This run uses the IHP SG13G2 PDK with a modified .lib file. The gates' delay, capacitance and power values were changed, so the results differ from those of the original IHP SG13G2. The other PDK files (.lef, .gds, wire RC) are unchanged.

**src/rtl/instr_fetch_unit.sv**
```systemverilog
// Instruction fetch stage: owns the PC, fetches over a req/ready handshake,
// holds each instruction until it is retired and resolves the next PC.
module instr_fetch_unit #(
    parameter logic [31:0] RESET_PC = 32'h0000_0000,
    parameter int unsigned TIMEOUT  = 255
) (
    input  logic        clk,
    input  logic        reset,

    output logic        imem_req,
    output logic [31:0] imem_addr,
    input  logic        imem_ready,
    input  logic [31:0] imem_rdata,

    output logic [31:0] instr,
    output logic [5:0]  opcode,
    output logic        instr_valid,
    input  logic        instr_ready,

    output logic [31:0] pc,
    output logic [31:0] pc_plus4,

    input  logic        branch_taken,
    input  logic [15:0] branch_imm,
    input  logic        jump,
    input  logic [25:0] jump_index,
    input  logic        jr,
    input  logic [31:0] jr_target,

    output logic        fetch_err,
    output logic        halted
);

    typedef enum logic [1:0] {
        REQ   = 2'd0,
        ISSUE = 2'd1,
        HALT  = 2'd2
    } fetchState;

    localparam logic [15:0] TIMEOUT_LAST = 16'(TIMEOUT - 1);

    fetchState   state;
    fetchState   nextState;
    logic [15:0] waitCount;

    logic [31:0] nextPc;
    logic [31:0] branchOffset;
    logic        loadInstr;
    logic        loadPc;
    logic        setErr;
    logic        clearCount;
    logic        incCount;

    // Branch offset is a signed word offset, so shift left by two after extension.
    assign branchOffset = {{14{branch_imm[15]}}, branch_imm, 2'b00};

    always_comb begin
        if (jr) begin
            nextPc = jr_target;
        end else if (jump) begin
            nextPc = {pc_plus4[31:28], jump_index, 2'b00};
        end else if (branch_taken) begin
            nextPc = pc_plus4 + branchOffset;
        end else begin
            nextPc = pc_plus4;
        end
    end

    // NOTE: every signal driven here gets a default first so no latch is inferred.
    always_comb begin
        nextState   = state;
        imem_req    = 1'b0;
        instr_valid = 1'b0;
        halted      = 1'b0;
        loadInstr   = 1'b0;
        loadPc      = 1'b0;
        setErr      = 1'b0;
        clearCount  = 1'b0;
        incCount    = 1'b0;

        case (state)
            REQ: begin
                imem_req = 1'b1;
                if (imem_ready) begin
                    loadInstr  = 1'b1;
                    clearCount = 1'b1;
                    nextState  = ISSUE;
                end else if (waitCount == TIMEOUT_LAST) begin
                    setErr    = 1'b1;
                    nextState = HALT;
                end else begin
                    incCount = 1'b1;
                end
            end
            ISSUE: begin
                instr_valid = 1'b1;
                if (instr_ready) begin
                    if (nextPc[1:0] != 2'b00) begin
                        setErr    = 1'b1;
                        nextState = HALT;
                    end else begin
                        loadPc    = 1'b1;
                        nextState = REQ;
                    end
                end
            end
            HALT: begin
                halted = 1'b1;
            end
            default: begin
                nextState = HALT;
            end
        endcase
    end

    // NOTE: sequential state uses non-blocking assignments so all registers update together.
    always_ff @(posedge clk or posedge reset) begin
        if (reset) begin
            state <= REQ;
        end else begin
            state <= nextState;
        end
    end

    always_ff @(posedge clk or posedge reset) begin
        if (reset) begin
            pc        <= RESET_PC;
            pc_plus4  <= RESET_PC + 32'd4;
            instr     <= 32'h0;
            fetch_err <= 1'b0;
            waitCount <= 16'h0;
        end else begin
            if (loadInstr) begin
                instr <= imem_rdata;
            end
            if (loadPc) begin
                pc       <= nextPc;
                pc_plus4 <= nextPc + 32'd4;
            end
            if (setErr) begin
                fetch_err <= 1'b1;
            end
            if (clearCount) begin
                waitCount <= 16'h0;
            end else if (incCount) begin
                waitCount <= waitCount + 16'd1;
            end
        end
    end

    assign imem_addr = pc;
    assign opcode    = instr[31:26];

endmodule

```
**config.mk**
```make
export PLATFORM = ihp-sg13g2
export DESIGN_NAME = instr_fetch_unit
export DESIGN_NICKNAME = d
export VERILOG_FILES = /design/src/rtl/instr_fetch_unit.sv
export SDC_FILE = /design/constraint.sdc
export NUM_CORES = 1
export LEC_CHECK = 0
export BUFFER_PORTS_ARGS = -buffer_cell sg13g2_buf_2
export CAP_MARGIN = 20
export CORE_MARGIN = 22
export CORE_UTILIZATION = 46
export CTS_BUF_LIST = sg13g2_buf_8 sg13g2_buf_16
export CTS_CLUSTER_DIAMETER = 60
export CTS_CLUSTER_SIZE = 8
export DETAILED_ROUTE_END_ITERATION = 8
export LIB_FILES = /design/modified/sg13g2_stdcell_typ_1p20V_25C.lib
export MAX_ROUTING_LAYER = Metal4
export PLACE_DENSITY = 0.7
export SLEW_MARGIN = 20
export SYNTH_ARGS = -nofsm -noshare
export SYNTH_HDL_FRONTEND = slang
export SYNTH_SLANG_ARGS = --single-unit
```
**constraint.sdc**
```tcl
create_clock -name clk -period 7.1 [get_ports clk]
set_input_delay 1.065 -clock clk [delete_from_list [all_inputs] [get_ports clk]]
set_output_delay 1.065 -clock clk [all_outputs]
set_load 0.02 [all_outputs]
```
**ihp-sg13g2_excerpts/config.mk**
```make
# From ihp-sg13g2/config.mk (excerpt)
# The design's config.mk overrides what is set with ?=.
export DONT_USE_CELLS += \
sg13g2_lgcp_1 \
sg13g2_sighold \
sg13g2_slgcp_1 \
sg13g2_dfrbp_2
export CORE_MARGIN ?= 17.5
export PLACE_DENSITY ?= 0.65
export MIN_ROUTING_LAYER    ?= Metal2
export MAX_ROUTING_LAYER    ?= Metal5
```
**ihp-sg13g2_excerpts/tech.lef**
```lef
# From ihp-sg13g2/lef/sg13g2_tech.lef (excerpt)
LAYER Metal2
  TYPE ROUTING ;
  DIRECTION VERTICAL ;
  PITCH 0.48 ;
  WIDTH 0.20 ;
END Metal2
LAYER Metal3
  TYPE ROUTING ;
  DIRECTION HORIZONTAL ;
  PITCH 0.42 ;
  WIDTH 0.20 ;
END Metal3
LAYER Metal4
  TYPE ROUTING ;
  DIRECTION VERTICAL ;
  PITCH 0.48 ;
  WIDTH 0.20 ;
END Metal4
LAYER Metal5
  TYPE ROUTING ;
  DIRECTION HORIZONTAL ;
  PITCH 0.42 ;
  WIDTH 0.20 ;
END Metal5
# From ihp-sg13g2/lef/sg13g2_stdcell.lef (excerpt)
SITE CoreSite
  CLASS CORE ;
  SIZE 0.48 BY 3.78 ;
END CoreSite
```
**ihp-sg13g2_excerpts/setRC.tcl**
```tcl
# From ihp-sg13g2/setRC.tcl (excerpt)
# kohm/um and pF/um, for estimates until the routed wires are extracted.
set_layer_rc -layer Metal2 -resistance 2.53519E-03 -capacitance 1.69121E-04
set_layer_rc -layer Metal3 -resistance 1.54329E-03 -capacitance 1.82832E-04
set_layer_rc -layer Metal4 -resistance 6.31424E-04 -capacitance 1.66454E-04
set_layer_rc -layer Metal5 -resistance 6.84051E-04 -capacitance 8.57431E-05
set_wire_rc -signal -resistance 2.07259E-03 -capacitance 1.73072E-04
set_wire_rc -clock -resistance 2.48603E-03 -capacitance 1.44812E-04
```
**ihp-sg13g2_excerpts/modified/cells.lib**
```liberty
/* modified .lib (not the original values) */
/* An excerpt, not the whole library; the values are the modified ones that the flow read. Cells:
   for some kinds of gate, the type with the most instances after synthesis (run 1). Some cells of
   the worst setup path after synthesis (run 1) are included. Delay tables are given for some arcs
   of that path, cut to the rows and columns near its slews and loads. Of an arc's conditions, only
   those that set its delay on the path are kept. The other tables are samples, cut to their first
   index points. Other cells, attributes and tables are omitted. */
/* /design/modified/sg13g2_stdcell_typ_1p20V_25C.lib (modified) */
library (sg13g2_stdcell_typ_1p20V_25C) {
  delay_model : table_lookup;
  capacitive_load_unit (1,pf);
  leakage_power_unit : "1pW";
  time_unit : "1ns";
  voltage_unit : "1V";
  nom_voltage : 1.2;
  power_lut_template (POWER_7x7ds1) {
    variable_1 : input_transition_time;
    variable_2 : total_output_net_capacitance;
  }
  lu_table_template (TIMING_DELAY_7x7ds1) {
    variable_1 : input_net_transition;
    variable_2 : total_output_net_capacitance;
  }
  power_lut_template (passive_POWER_7x1ds1) {
    variable_1 : input_transition_time;
  }
  cell (sg13g2_a21oi_1) {
    area : 9.072;
    cell_leakage_power : 80.1339;
    pin (Y) {
      direction : "output";
      function : "!((A1*A2)+B1)";
    }
    pin (A1) {
      direction : "input";
      capacitance : 0.00289336;
    }
    pin (A2) {
      direction : "input";
      capacitance : 0.00292751;
    }
    pin (B1) {
      direction : "input";
      capacitance : 0.00276316;
    }
  }
  cell (sg13g2_a221oi_1) {
    area : 14.5152;
    pin (Y) {
      direction : "output";
      function : "!((A1*A2)+(B1*B2)+C1)";
      timing () {
        related_pin : "B2";
        timing_sense : negative_unate;
        timing_type : combinational;
        when : "(A1 * !A2 * B1 * !C1)";
        cell_rise (TIMING_DELAY_7x7ds1) {
          index_1 ("0.0186, 0.0966, 0.174");
          index_2 ("0.001, 0.0234");
          values ( \
            "0.100896, 0.288486", \
            "0.128091, 0.317335", \
            "0.14804, 0.342481" \
          );
        }
      }
    }
    pin (A1) {
      direction : "input";
      capacitance : 0.00284789;
    }
    pin (A2) {
      direction : "input";
      capacitance : 0.00288237;
    }
    pin (B1) {
      direction : "input";
      capacitance : 0.00280755;
    }
    pin (B2) {
      direction : "input";
      capacitance : 0.00289977;
    }
    pin (C1) {
      direction : "input";
      capacitance : 0.00274166;
    }
  }
  cell (sg13g2_and2_1) {
    area : 9.072;
    cell_leakage_power : 125.225;
    pin (X) {
      direction : "output";
      function : "(A*B)";
    }
    pin (A) {
      direction : "input";
      capacitance : 0.00256799;
    }
    pin (B) {
      direction : "input";
      capacitance : 0.00256148;
    }
  }
  cell (sg13g2_and3_1) {
    area : 12.7008;
    pin (X) {
      direction : "output";
      function : "(A*B*C)";
      timing () {
        related_pin : "C";
        timing_sense : positive_unate;
        timing_type : combinational;
        cell_fall (TIMING_DELAY_7x7ds1) {
          index_1 ("0.0966, 0.174, 0.3294");
          index_2 ("0.001, 0.0234");
          values ( \
            "0.0850024, 0.13193", \
            "0.105601, 0.153614", \
            "0.135844, 0.186447" \
          );
        }
      }
    }
    pin (A) {
      direction : "input";
      capacitance : 0.00256108;
    }
    pin (B) {
      direction : "input";
      capacitance : 0.00253955;
    }
    pin (C) {
      direction : "input";
      capacitance : 0.0025477;
    }
  }
  cell (sg13g2_buf_1) {
    area : 7.2576;
    cell_leakage_power : 93.7694;
    pin (X) {
      direction : "output";
      function : "A";
    }
    pin (A) {
      direction : "input";
      capacitance : 0.00165227;
    }
  }
  cell (sg13g2_buf_2) {
    area : 9.072;
    pin (X) {
      direction : "output";
      function : "A";
      timing () {
        related_pin : "A";
        timing_sense : positive_unate;
        timing_type : combinational;
        cell_rise (TIMING_DELAY_7x7ds1) {
          index_1 ("0.0186, 0.0966");
          index_2 ("0.001, 0.0468");
          values ( \
            "0.0493401, 0.111058", \
            "0.0822874, 0.144956" \
          );
        }
      }
    }
    pin (A) {
      direction : "input";
      capacitance : 0.00191206;
    }
  }
  cell (sg13g2_dfrbpq_1) {
    area : 48.9888;
    cell_leakage_power : 515.621;
    pin (Q) {
      direction : "output";
      function : "IQ";
      timing () {
        related_pin : "CLK";
        timing_sense : non_unate;
        timing_type : rising_edge;
        cell_rise (TIMING_DELAY_7x7ds1) {
          index_1 ("0.0186, 0.0966, 0.174");
          index_2 ("0.001, 0.0234");
          values ( \
            "0.167254, 0.237065", \
            "0.207455, 0.277881", \
            "0.234921, 0.305218" \
          );
        }
      }
    }
    pin (CLK) {
      direction : "input";
      capacitance : 0.00196647;
      internal_power () {
        rise_power (passive_POWER_7x1ds1) {
          index_1 ("0.0186, 0.0966");
          values ( \
            "0.00839557, 0.00810198" \
          );
        }
      }
    }
    pin (D) {
      direction : "input";
      capacitance : 0.00100793;
    }
    pin (RESET_B) {
      direction : "input";
      capacitance : 0.00361153;
    }
    ff (IQ,IQN) {
      clear : "RESET_B'";
      clocked_on : "CLK";
      next_state : "D";
    }
  }
  cell (sg13g2_inv_1) {
    area : 5.4432;
    cell_leakage_power : 61.1131;
    pin (Y) {
      direction : "output";
      function : "!(A)";
      timing () {
        related_pin : "A";
        timing_sense : negative_unate;
        timing_type : combinational;
        cell_rise (TIMING_DELAY_7x7ds1) {
          index_1 ("0.0186, 0.0966");
          index_2 ("0.001, 0.0234, 0.039");
          values ( \
            "0.0207703, 0.0857459, 0.129418", \
            "0.0402317, 0.128653, 0.174065" \
          );
        }
      }
    }
    pin (A) {
      direction : "input";
      capacitance : 0.00217926;
    }
  }
  cell (sg13g2_mux2_1) {
    area : 18.144;
    cell_leakage_power : 238.949;
    pin (X) {
      direction : "output";
      function : "(!S*A0)+(S*A1)";
      timing () {
        related_pin : "S";
        timing_sense : positive_unate;
        timing_type : combinational;
        when : "(!A0 * A1)";
        cell_fall (TIMING_DELAY_7x7ds1) {
          index_1 ("0.0186, 0.0966");
          index_2 ("0.001, 0.0234, 0.039");
          values ( \
            "0.0952433, 0.153211, 0.184964", \
            "0.122074, 0.180242, 0.212321" \
          );
        }
      }
      timing () {
        related_pin : "S";
        timing_sense : negative_unate;
        timing_type : combinational;
        when : "(A0 * !A1)";
        cell_fall (TIMING_DELAY_7x7ds1) {
          index_1 ("0.0186, 0.0966, 0.174");
          index_2 ("0.001, 0.0234, 0.039");
          values ( \
            "0.121974, 0.180122, 0.211914", \
            "0.151353, 0.209437, 0.241336", \
            "0.170074, 0.228055, 0.260085" \
          );
        }
      }
      internal_power () {
        related_pin : "S";
        rise_power (POWER_7x7ds1) {
          index_1 ("0.0186, 0.0966");
          index_2 ("0.001, 0.0234");
          values ( \
            "0.0120721, 0.0125783", \
            "0.0119506, 0.0124312" \
          );
        }
      }
    }
    pin (A0) {
      direction : "input";
      capacitance : 0.00225225;
    }
    pin (A1) {
      direction : "input";
      capacitance : 0.00233653;
    }
    pin (S) {
      direction : "input";
      capacitance : 0.00409075;
    }
  }
  cell (sg13g2_nand2_1) {
    area : 7.2576;
    cell_leakage_power : 60.1217;
    pin (Y) {
      direction : "output";
      function : "!(A*B)";
    }
    pin (A) {
      direction : "input";
      capacitance : 0.00288593;
    }
    pin (B) {
      direction : "input";
      capacitance : 0.00297812;
    }
  }
  cell (sg13g2_nand3_1) {
    area : 9.072;
    pin (Y) {
      direction : "output";
      function : "!(A*B*C)";
      timing () {
        related_pin : "A";
        timing_sense : negative_unate;
        timing_type : combinational;
        cell_fall (TIMING_DELAY_7x7ds1) {
          index_1 ("0.174, 0.3294");
          index_2 ("0.001, 0.0234");
          values ( \
            "0.0830642, 0.244759", \
            "0.104902, 0.301871" \
          );
        }
      }
    }
    pin (A) {
      direction : "input";
      capacitance : 0.00287977;
    }
    pin (B) {
      direction : "input";
      capacitance : 0.00300949;
    }
    pin (C) {
      direction : "input";
      capacitance : 0.00297917;
    }
  }
  cell (sg13g2_nor2_1) {
    area : 7.2576;
    cell_leakage_power : 95.362;
    pin (Y) {
      direction : "output";
      function : "!(A+B)";
    }
    pin (A) {
      direction : "input";
      capacitance : 0.0022197;
    }
    pin (B) {
      direction : "input";
      capacitance : 0.00213091;
    }
  }
  cell (sg13g2_nor3_2) {
    area : 16.3296;
    pin (Y) {
      direction : "output";
      function : "!(A+B+C)";
      timing () {
        related_pin : "B";
        timing_sense : negative_unate;
        timing_type : combinational;
        cell_rise (TIMING_DELAY_7x7ds1) {
          index_1 ("0.0186, 0.0966, 0.174");
          index_2 ("0.001, 0.0468, 0.078");
          values ( \
            "0.0789309, 0.328662, 0.496107", \
            "0.108877, 0.364155, 0.532262", \
            "0.126642, 0.396103, 0.564531" \
          );
        }
      }
    }
    pin (A) {
      direction : "input";
      capacitance : 0.00420457;
    }
    pin (B) {
      direction : "input";
      capacitance : 0.00419881;
    }
    pin (C) {
      direction : "input";
      capacitance : 0.00406745;
    }
  }
  cell (sg13g2_o21ai_1) {
    area : 9.072;
    cell_leakage_power : 100.046;
    pin (Y) {
      direction : "output";
      function : "!((A1+A2)*B1)";
      timing () {
        related_pin : "A2";
        timing_sense : negative_unate;
        timing_type : combinational;
        cell_fall (TIMING_DELAY_7x7ds1) {
          index_1 ("0.0186, 0.0966, 0.174");
          index_2 ("0.001, 0.0234");
          values ( \
            "0.0314579, 0.106938", \
            "0.0500525, 0.134993", \
            "0.060217, 0.158122" \
          );
        }
      }
      internal_power () {
        related_pin : "B1";
        rise_power (POWER_7x7ds1) {
          index_1 ("0.0186, 0.0966, 0.174");
          index_2 ("0.001, 0.0234");
          values ( \
            "0.00205411, 0.00267701", \
            "0.00186809, 0.00239073", \
            "0.00204793, 0.00221528" \
          );
        }
      }
    }
    pin (A1) {
      direction : "input";
      capacitance : 0.00300068;
    }
    pin (A2) {
      direction : "input";
      capacitance : 0.00297313;
    }
    pin (B1) {
      direction : "input";
      capacitance : 0.00285657;
    }
  }
  cell (sg13g2_or2_1) {
    area : 9.072;
    cell_leakage_power : 79.2775;
    pin (X) {
      direction : "output";
      function : "(A+B)";
      timing () {
        related_pin : "A";
        timing_sense : positive_unate;
        timing_type : combinational;
        cell_rise (TIMING_DELAY_7x7ds1) {
          index_1 ("0.0186, 0.0966, 0.174");
          index_2 ("0.001, 0.0234");
          values ( \
            "0.043966, 0.095426", \
            "0.0729537, 0.124822", \
            "0.0916477, 0.144194" \
          );
        }
      }
    }
    pin (A) {
      direction : "input";
      capacitance : 0.00212313;
    }
    pin (B) {
      direction : "input";
      capacitance : 0.00197552;
    }
  }
  cell (sg13g2_xnor2_1) {
    area : 14.5152;
    cell_leakage_power : 233.72;
    pin (Y) {
      direction : "output";
      function : "!(A^B)";
      timing () {
        related_pin : "B";
        timing_sense : positive_unate;
        timing_type : combinational;
        when : "A";
        cell_rise (TIMING_DELAY_7x7ds1) {
          index_1 ("0.174, 0.3294");
          index_2 ("0.001, 0.0234");
          values ( \
            "0.156966, 0.246266", \
            "0.195865, 0.288386" \
          );
        }
      }
    }
    pin (A) {
      direction : "input";
      capacitance : 0.00522826;
    }
    pin (B) {
      direction : "input";
      capacitance : 0.00473213;
    }
  }
}
```
(results with the modified .lib)
The excerpt's cells in the synthesized netlist (run 1)
instances and area
  cell                           number  area (um2)
  dfrbpq_1                       113     5535.7
  buf_1                          112     812.9
  nand2_1                        104     754.8
  o21ai_1                        95      861.8
  mux2_1                         68      1233.8
  nor2_1                         65      471.7
  a21oi_1                        42      381.0
  nand3_1                        38      344.7
  and2_1                         32      290.3
  xnor2_1                        30      435.5
  inv_1                          30      163.3
  buf_2                          18      163.3
  or2_1                          17      154.2
  a221oi_1                       16      232.2
  and3_1                         10      127.0
  nor3_2                         4       65.3
  types not in the excerpt (19)  251     2954.8
  total                          1045    14982.5

Slew, load and delay along the worst setup path after synthesis (run 1)
No wires, ideal clock.

start of the path
  path type = input port to flip-flop
  input arrival = 1.0650 ns

arc by arc
  cell      pins     transitions   input slew (ns)  load capacitance (pF)  arc delay (ns)  arrival at the output (ns)
  buf_4     A -> X   rise -> rise  0.0000           0.0181                 0.0658          1.1308
  nor2_2    B -> Y   rise -> fall  0.0305           0.0147                 0.0506          1.1815
  nor3_2    B -> Y   fall -> rise  0.0436           0.0148                 0.1644          1.3458
  nand4_1   D -> Y   rise -> fall  0.1579           0.0083                 0.1776          1.5235
  and3_1    C -> X   fall -> fall  0.1286           0.0058                 0.1036          1.6270
  a221oi_1  B2 -> Y  fall -> rise  0.0260           0.0087                 0.1678          1.7949
  a21o_1    A2 -> X  rise -> rise  0.1661           0.0019                 0.1342          1.9291
  buf_2     A -> X   rise -> rise  0.0254           0.0303                 0.0918          2.0208
  mux2_1    S -> X   rise -> fall  0.0635           0.0040                 0.1468          2.1676
  mux2_1    S -> X   fall -> fall  0.0344           0.0022                 0.1039          2.2715
  nor2_1    A -> Y   fall -> rise  0.0296           0.0194                 0.1873          2.4588
  nand3_1   A -> Y   rise -> fall  0.2137           0.0126                 0.1774          2.6363
  nor4_1    B -> Y   fall -> rise  0.1494           0.0048                 0.2353          2.8716
  xnor2_1   B -> Y   rise -> rise  0.1814           0.0031                 0.1674          3.0389
  o21ai_1   A2 -> Y  rise -> fall  0.1076           0.0010                 0.0516          3.0905

at the end point
  arrival time = 3.0905 ns
  data required time = 6.9700 ns
  path slack = 3.8796 ns

(results with the modified .lib)
==> flow_summary.json, run 1 <==
{
  "grt_max_degree": 17,
  "most-common-layout-cells": "250 x buf_2, 113 x dfrbpq_1, 104 x nand2_1",
  "cpPeakStageDelay_ns": 0.51,
  "synthToLayoutAreaGrowth_pct": 21.9,
  "leakagePower_nw": 1200,
  "die_w_um": 224,
  "cts-resized-gates": 0,
  "antenna_found_initial": 0,
  "track_usage_pct": 14.6,
  "ys_seq_elements": 113,
  "start_kind": "input port",
  "fillers": 1780,
  "grt_pass1_vias": 8372,
  "violations": "fanout limit",
  "hold_class": "flop to flop",
  "clkLatencyLatePin_ns": 0.28,
  "ant_nets": 0,
  "crit_type": "input port to flop",
  "fmax_mhz": 268,
  "die_y_um": 224,
  "tightestPinTransition_ns": 0.668,
  "drc": 0,
  "crit_chain": "buf_2, buf_1, buf_1, nor2_1, nand2_1, a21o_1, a221oi_1, a21o_1, nand3b_1, nand3b_1, nor4_1, nand4_1, nor4_2, xor2_1, o21ai_1",
  "status": "finished, violations left",
  "syn_nets": 1158,
  "tritoncts": "done",
  "start_util_pct": 46.9,
  "taps": 0,
  "cts_sinks": 113,
  "place.gp.congestion": 0.805,
  "hold_path.startpoint": "imem_addr[20]$_DFFE_PP0P_",
  "firstDrtPassIters": 5,
  "rsz0062_at_grt": "no",
  "relSlewSlack_pct": 73.4,
  "row_count": 47,
  "cp_max_fo": 8,
  "h-tree-depth": 5,
  "max_cap_violations": 0,
  "antenna_cells": 0,
  "crit_start": "jr",
  "arrival_ns": 3.89,
  "synth_cell_types": 35,
  "cts_buffers": 49,
  "io_pins": 251,
  "cts_hold_buf": 0,
  "vias_per_cell": 6.39,
  "dpl_cell_area_um2": 16700,
  "vdd_drop_max_mv": 2.67,
  "clock_path_buffers": 3,
  "regArea_um2": 5540,
  "syn_area_um2": 15000,
  "final_common_cell": "buf_2",
  "cp_slowest_cell": "nor4_1",
  "finalHoldViolations": 0,
  "wl_per_cell_um": 31.5,
  "yosysSeqAreaShare_pct": 36.9,
  "grt_first_pass_wirelength_um": 61200,
  "die_area_um2": 50400,
  "required_ns": 7.26,
  "drv_slew": 0,
  "cts_root_buf": "buf_8",
  "avgSynthCellArea_um2": 14.3,
  "postCtsSetupBuffers": 0,
  "synthCells": 1045,
  "core_um2": 32000,
  "ys.warnings.count": 1,
  "num-nets-final": 1401,
  "grt_overflow": 0,
  "period_minus_slack_ns": 3.73,
  "period_share_pct": 52.6,
  "finalWirelength_um": 41000,
  "clock_skew_ns": 0.0155,
  "multiInputGateArea_um2": 8080,
  "portBuffers": 250,
  "ys.flop_type": "dfrbpq_1",
  "r2r_start": "pc_plus4[2]$_DFFE_PP1P_",
  "clkTransAtPathRegs_ns": 0.02,
  "vias": 8310,
  "dp_hpwl_um": 32900,
  "drive_above_1_share_pct": 24.3,
  "drtIter0Drc": 510,
  "end_kind": "flop",
  "drv_fanout": 1,
  "setup_viol_count_final": 0,
  "final_cell_area_um2": 18300,
  "power.density_nw_per_um2": 166,
  "finalSetupTns_ns": 0
}
-- worst max-delay path, delay by kind of cell --
| family | cells | cell delay [ns] |
|---|---|---|
| compound gates | 4 | 0.46 |
| simple gates | 7 | 1.86 |
| buf+inv | 3 | 0.31 |
| xor+xnor | 1 | 0.19 |
-- through the flow --
| step | utilization [%] | setup slack, ns | hold WS, ns | power, mW | instances |
|---|---|---|---|---|---|
| finish | 57.1 | 3.37 | 0.284 | 3.03 | 1301 |
| global route | 57.1 | 3.20 | 0.305 | 3.17 | 1301 |
| CTS | 57.1 | 3.42 | 0.291 | 3.03 | 1301 |
| detailed placement | 52.1 | 3.15 | 0.284 | 2.02 | 1237 |
| global placement | 52.1 | 3.29 | 0.284 | 2.01 | 1237 |
| floorplan | - | 3.88 | 0.282 | 1.67 | 1045 |
-- report_power, final --
group | switching, mW | internal (mW)
Sequential | 0.116 | 0.883
Clock | 0.220 | 0.770
Combinational | 0.577 | 0.460
Total | 0.912 | 2.11
-- cells in the mapped netlist, types with 4 or more instances --
cell type / number / area [um^2]
nor2_2: 6 / 65.3
or3_1: 4 / 50.8
nand2_1: 104 / 755
o21ai_1: 95 / 862
buf_2: 18 / 163
mux2_1: 68 / 1230
nor2_1: 65 / 472
buf_4: 12 / 174
nor2b_1: 15 / 136
nand4_1: 23 / 250
inv_1: 30 / 163
nor3_2: 4 / 65.3
dfrbpq_1: 113 / 5540
nand2b_1: 18 / 163
nor3_1: 43 / 390
xnor2_1: 30 / 435
or4_1: 5 / 72.6
nand3b_1: 11 / 140
and4_1: 14 / 203
a221oi_1: 16 / 232
buf_1: 112 / 813
and2_1: 32 / 290
nand3_1: 38 / 345
and3_1: 10 / 127
nor4_1: 18 / 196
xor2_1: 26 / 377
a21o_1: 26 / 330
a22oi_1: 22 / 239
a21oi_1: 42 / 381
nor4_2: 4 / 87.1
or2_1: 17 / 154
-- sequential cells by signal, indices dropped and copies added, names as in the netlist --
register and count:
fetch_err 1, imem_addr 32, pc_plus4 30, state 2, waitCount 16, instr 32
-- routing by layer --
metal / share of wire [%] / track usage (%) / vias to the layer above / wire (um)
Metal4: 3.9 / 0.487 / 0 / 1610
Metal5: 0 / - / - / 0
Metal2: 48 / 24.5 / 3889 / 19700
Metal1: - / - / 4168 / -
Metal3: 48 / 17.8 / 253 / 19700
-- final cells by class --
| class | count | area share [%] |
|---|---|---|
| multi-input combinational | 758 | 44.3 |
| sequential | 113 | 30.3 |
| timing repair buffer | 335 | 15.8 |
| clock buffer | 49 | 8.24 |
| inverter | 31 | 0.934 |
| clock inverter | 15 | 0.447 |
-- worst paths after layout --
path / end / slack [ns] / depth (start not counted)
max: pc_plus4[29]$_DFFE_PP0P_ / 3.37 / 15
min reg2reg: imem_addr[20]$_DFFE_PP0P_ / 0.28 / 2
max in group asynchronous: pc_plus4[24]$_DFFE_PP0P_ / 4.98 / 8
max reg2reg: pc_plus4[29]$_DFFE_PP0P_ / 3.93 / 14
min in group asynchronous: instr[1]$_DFFE_PP0P_ / 1.12 / 2
min: imem_addr[20]$_DFFE_PP0P_ / 0.28 / 2
-- cell families after synthesis --
| family | synth area share [%] |
|---|---|
| muxes | 8.23 |
| buffers and inverters | 9.12 |
| and+or+nand+nor | 26.5 |
| DFF | 36.9 |
| AOI/OAI and AO/OA | 13.7 |
| xor gates and xnor gates | 5.43 |
(Power assumes the default switching activity.)
==> run 2, diff against run 1 <==
==> constraint.sdc (replaced) <==
create_clock -name clk -period 3.7 [get_ports clk]
set_input_delay 0.555 -clock clk [delete_from_list [all_inputs] [get_ports clk]]
set_output_delay 0.555 -clock clk [all_outputs]
set_load 0.02 [all_outputs]
(results with the modified .lib)
==> flow_summary.json, run 2 (synthesis results as in run 1) <==
{
  "status": "finished, violations left",
  "violations": "fanout limit",
  "tightestPinTransition_ns": 0.614,
  "finalSetupTns_ns": 0,
  "wl_metal3_um": 19900,
  "clock_path_buffers": 3,
  "required_ns": 3.86,
  "fillers": 1758,
  "final_common_cell": "buf_2",
  "cp_max_fo": 7,
  "relSlewSlack_pct": 75.5,
  "die_w_um": 224,
  "start_util_pct": 46.9,
  "vdd_drop_max_mv": 4.77,
  "start_kind": "flop",
  "tritoncts": "done",
  "firstDrtPassIters": 5,
  "grt_first_pass_wirelength_um": 60900,
  "vias": 8350,
  "hold_class": "flop to flop",
  "drv_fanout": 1,
  "power.density_nw_per_um2": 317,
  "die_y_um": 224,
  "drc": 0,
  "crit_chain": "buf_1, nor2_1, o21ai_1, a21oi_1, a221oi_1, buf_1, or2_1, a21oi_1, nor3_2, nand2_1, nor4_1, nand4_1, nor4_2, xor2_1, o21ai_1",
  "dp.cells": 1248,
  "cts_sinks": 113,
  "max_cap_violations": 0,
  "core_um2": 32000,
  "finalWirelength_um": 41000,
  "synthToLayoutAreaGrowth_pct": 22.4,
  "portBuffers": 250,
  "path_buf_inv": 2,
  "postCtsSetupBuffers": 0,
  "cp_slowest_cell": "nor4_1",
  "die_area_um2": 50400,
  "num-nets-final": 1412,
  "pre_cts_ws_ns": 0.345,
  "vias_per_cell": 6.36,
  "drive_above_1_share_pct": 24.1,
  "finalWorstSetupSlack_ns": 0.469,
  "clock_skew_ns": 0.0203,
  "dpl_cell_area_um2": 16800,
  "ant_nets": 0,
  "most-common-layout-cells": "250 x buf_2, 113 x dfrbpq_1, 104 x nand2_1",
  "antenna_cells": 0,
  "h-tree-depth": 5,
  "grt_pass1_vias": 8344,
  "drt-metal2-wl_um": 19600,
  "cts-resized-gates": 0,
  "place.gp.congestion": 0.799,
  "setup_viol_count_final": 0,
  "arrival_ns": 3.39,
  "io_pins": 251,
  "period_share_pct": 87.3,
  "clkTransAtPathRegs_ns": 0.02,
  "drv_slew": 0,
  "wl_metal4_um": 1430,
  "worst_hold_slack_ns": 0.291,
  "finalHoldViolations": 0,
  "highest_layer": "Metal4",
  "period_minus_slack_ns": 3.23,
  "row_count": 47,
  "cts_hold_buf": 0,
  "taps": 0,
  "clkLatencyLatePin_ns": 0.29,
  "cts_buffers": 49,
  "end_kind": "flop",
  "grt_overflow": 0,
  "final_cell_area_um2": 18300,
  "drtIter0Drc": 490,
  "grt_max_degree": 17,
  "cp_top_family": "simple AND/OR/NAND/NOR gates",
  "dp_hpwl_um": 33000,
  "wl_per_cell_um": 31.2,
  "fmax_mhz": 310,
  "antenna_found_initial": 0,
  "cpPeakStageDelay_ns": 0.49,
  "final-instance-count-excl-fill": 1312,
  "crit_type": "flop to flop",
  "rsz0062_at_grt": "no",
  "leakagePower_nw": 1200,
  "track_usage_pct": 14.6,
  "cts_root_buf": "buf_8"
}
## run 2: worst paths after layout
check | startpoint | end | slack [ns] | depth (start not counted)
setup reg to reg | pc_plus4[3]$_DFFE_PP0P_ | pc_plus4[29]$_DFFE_PP0P_ | 0.47 | 15
min in group asynchronous | reset | instr[1]$_DFFE_PP0P_ | 0.55 | 2
hold reg to reg | imem_addr[27]$_DFFE_PP0P_ | imem_addr[27]$_DFFE_PP0P_ | 0.29 | 2
max in group asynchronous | reset | imem_addr[19]$_DFFE_PP0P_ | 2.36 | 7
setup / recovery | pc_plus4[3]$_DFFE_PP0P_ | pc_plus4[29]$_DFFE_PP0P_ | 0.47 | 15
hold / removal | imem_addr[27]$_DFFE_PP0P_ | imem_addr[27]$_DFFE_PP0P_ | 0.29 | 2
## run 2: cell type report
class / count / area [um^2] / share of cell area (%)
clock buffer: 49 / 1500 / 8.20
clock inverter: 15 / 81.6 / 0.445
inverter: 31 / 171 / 0.930
multi-input combinational: 758 / 8080 / 44.1
sequential: 113 / 5540 / 30.2
timing repair buffer: 346 / 2960 / 16.2
## run 2: report_power, final
part | switching (mW) | total (mW) | internal (mW)
combinational | 1.10 | 1.98 | 0.884
clock | 0.429 | 1.91 | 1.48
sequential | 0.223 | 1.92 | 1.69
total | 1.75 | 5.81 | 4.06
## run 2: routing by layer
metal	track usage, %	vias to the layer above
Metal5	-	-
Metal4	0.122	0
Metal3	18.1	254
Metal2	24.5	3903
Metal1	-	4193
## run 2: worst register-to-register path, stage by stage (launching register included)
cell,delay [ns]
dfrbpq_1,0.25
buf_1,0.14
nor2_1,0.09
o21ai_1,0.20
a21oi_1,0.11
a221oi_1,0.28
buf_1,0.19
or2_1,0.14
a21oi_1,0.09
nor3_2,0.21
nand2_1,0.19
nor4_1,0.49
nand4_1,0.28
nor4_2,0.24
xor2_1,0.19
o21ai_1,0.05
## run 2: metrics by stage
stage	util, %	power, mW
2_1_floorplan	-	3.21
3_3_place_gp	52.4	3.86
3_5_place_dp	52.4	3.88
4_1_cts	57.3	5.81
5_1_grt	57.3	6.09
6_report	57.3	5.81
==> run 3, diff against run 2 <==
==> constraint.sdc (replaced) <==
create_clock -name clk -period 4.08 [get_ports clk]
set_input_delay 0.612 -clock clk [delete_from_list [all_inputs] [get_ports clk]]
set_output_delay 0.612 -clock clk [all_outputs]
set_load 0.02 [all_outputs]
(results with the modified .lib)
==> flow_summary.json, run 3 (synthesis results as in run 1) <==
{
  "postCtsSetupBuffers": 0,
  "drv_slew": 0,
  "arrival_ns": 3.44,
  "taps": 0,
  "core_um2": 32000,
  "ant_nets": 0,
  "violations": "fanout limit",
  "die_y_um": 224,
  "cp_max_fo": 7,
  "cts_buffers": 49,
  "max_cap_violations": 0,
  "clkLatencyLatePin_ns": 0.28,
  "cp_slowest_cell": "nor4_2",
  "fmax_mhz": 304,
  "drv_fanout": 1,
  "row_count": 47,
  "drtIter0Drc": 509,
  "vias": 8348,
  "cts_sinks": 113,
  "relSlewSlack_pct": 74.8,
  "clock_skew_ns": 0.00954,
  "cts_root_buf": "buf_8",
  "clock_path_buffers": 3,
  "tightestPinTransition_ns": 0.633,
  "rsz0062_at_grt": "no",
  "vias_per_cell": 6.41,
  "end_kind": "flop",
  "finalWirelength_um": 40100,
  "power.density_nw_per_um2": 288,
  "final_common_cell": "buf_2",
  "io_pins": 251,
  "start_util_pct": 46.9,
  "tritoncts": "done",
  "die_area_um2": 50400,
  "clkTransAtPathRegs_ns": 0.02,
  "num-nets-final": 1403,
  "crit_chain": "buf_2, buf_1, nor2_1, buf_1, nand2_1, a21o_1, a221oi_1, a21o_1, nand3b_1, nand3b_1, nor4_2, nand4_1, nor4_1, xnor2_1, o21ai_1",
  "synthToLayoutAreaGrowth_pct": 22.0,
  "track_usage_pct": 14.4,
  "cts-resized-gates": 0,
  "place.gp.congestion": 0.807,
  "period_share_pct": 80.7,
  "drc": 0,
  "firstDrtPassIters": 5,
  "cts_hold_buf": 0,
  "fin_util_pct": 57.1,
  "dp_hpwl_um": 32400,
  "period_minus_slack_ns": 3.29,
  "cpPeakStageDelay_ns": 0.36,
  "status": "finished, violations left",
  "crit_type": "input port to flop",
  "start_kind": "input port",
  "worst_hold_slack_ns": 0.290,
  "required_ns": 4.23,
  "wl_per_cell_um": 30.8,
  "setup_viol_count_final": 0,
  "h-tree-depth": 5,
  "finalSetupTns_ns": 0,
  "hold_class": "flop to flop",
  "antenna_cells": 0,
  "finalHoldViolations": 0,
  "most-common-layout-cells": "250 x buf_2, 113 x dfrbpq_1, 104 x nand2_1",
  "grt_overflow": 0,
  "grt_max_degree": 17,
  "power_mw": 5.26,
  "leakagePower_nw": 1200,
  "die_w_um": 224,
  "antenna_found_initial": 0,
  "drive_above_1_share_pct": 24.3,
  "portBuffers": 250,
  "vdd_drop_max_mv": 6.18,
  "grt_first_pass_wirelength_um": 60100,
  "grt_pass1_vias": 8404
}
## run 3: metal layers
layer / wire length [um] / part of all wire, % / vias up / GRT usage [%]
Metal1: - / - / 4179 / -
Metal2: 18600 / 46 / 3892 / 23.6
Metal3: 19800 / 49 / 277 / 18.2
Metal4: 1730 / 4.3 / 0 / 0.235
Metal5: 0 / 0 / - / -
## run 3: worst paths after layout
path,startpoint,endpoint,slack [ns],depth (start not counted)
max,jr,pc_plus4[31]$_DFFE_PP0P_,0.79,15
min,imem_addr[8]$_DFFE_PP0P_,imem_addr[8]$_DFFE_PP0P_,0.29,2
max reg2reg,pc_plus4[3]$_DFFE_PP0P_,pc_plus4[31]$_DFFE_PP0P_,0.88,15
min reg2reg,imem_addr[8]$_DFFE_PP0P_,imem_addr[8]$_DFFE_PP0P_,0.29,2
max in group asynchronous,reset,imem_addr[18]$_DFFE_PP0P_,2.56,7
min in group asynchronous,reset,instr[23]$_DFFE_PP0P_,0.61,2
## run 3: critical path: cells and delay by family
family | cells | cell delay, ns
AO/OA/AOI/OAI | 4 | 0.47
buffers and inverters | 3 | 0.36
XOR/XNOR | 1 | 0.18
AND/OR/NAND/NOR | 7 | 1.83
## run 3: where the power goes
| part | switching (mW) | internal [mW] |
|---|---|---|
| Clock | 0.385 | 1.34 |
| Combinational | 0.997 | 0.800 |
| Sequential | 0.200 | 1.54 |
## run 3: layout make-up
cell class / count / area, um^2
clock inverters: 15 / 81.6
flip-flops and latches: 113 / 5540
clock buffers: 49 / 1500
multi-input cells: 758 / 8080
fillers: 1776 / 13700
inverters: 31 / 171
repair buffers: 337 / 2900
## run 3: metrics by stage
step	instances	setup slack, ns	area [um^2]
6_report	1303	0.788	18300
5_1_grt	1303	0.667	18300
4_1_cts	1303	0.881	18300
3_5_place_dp	1239	0.616	16700
3_3_place_gp	1239	0.715	16700
2_1_floorplan	1045	1.31	15000
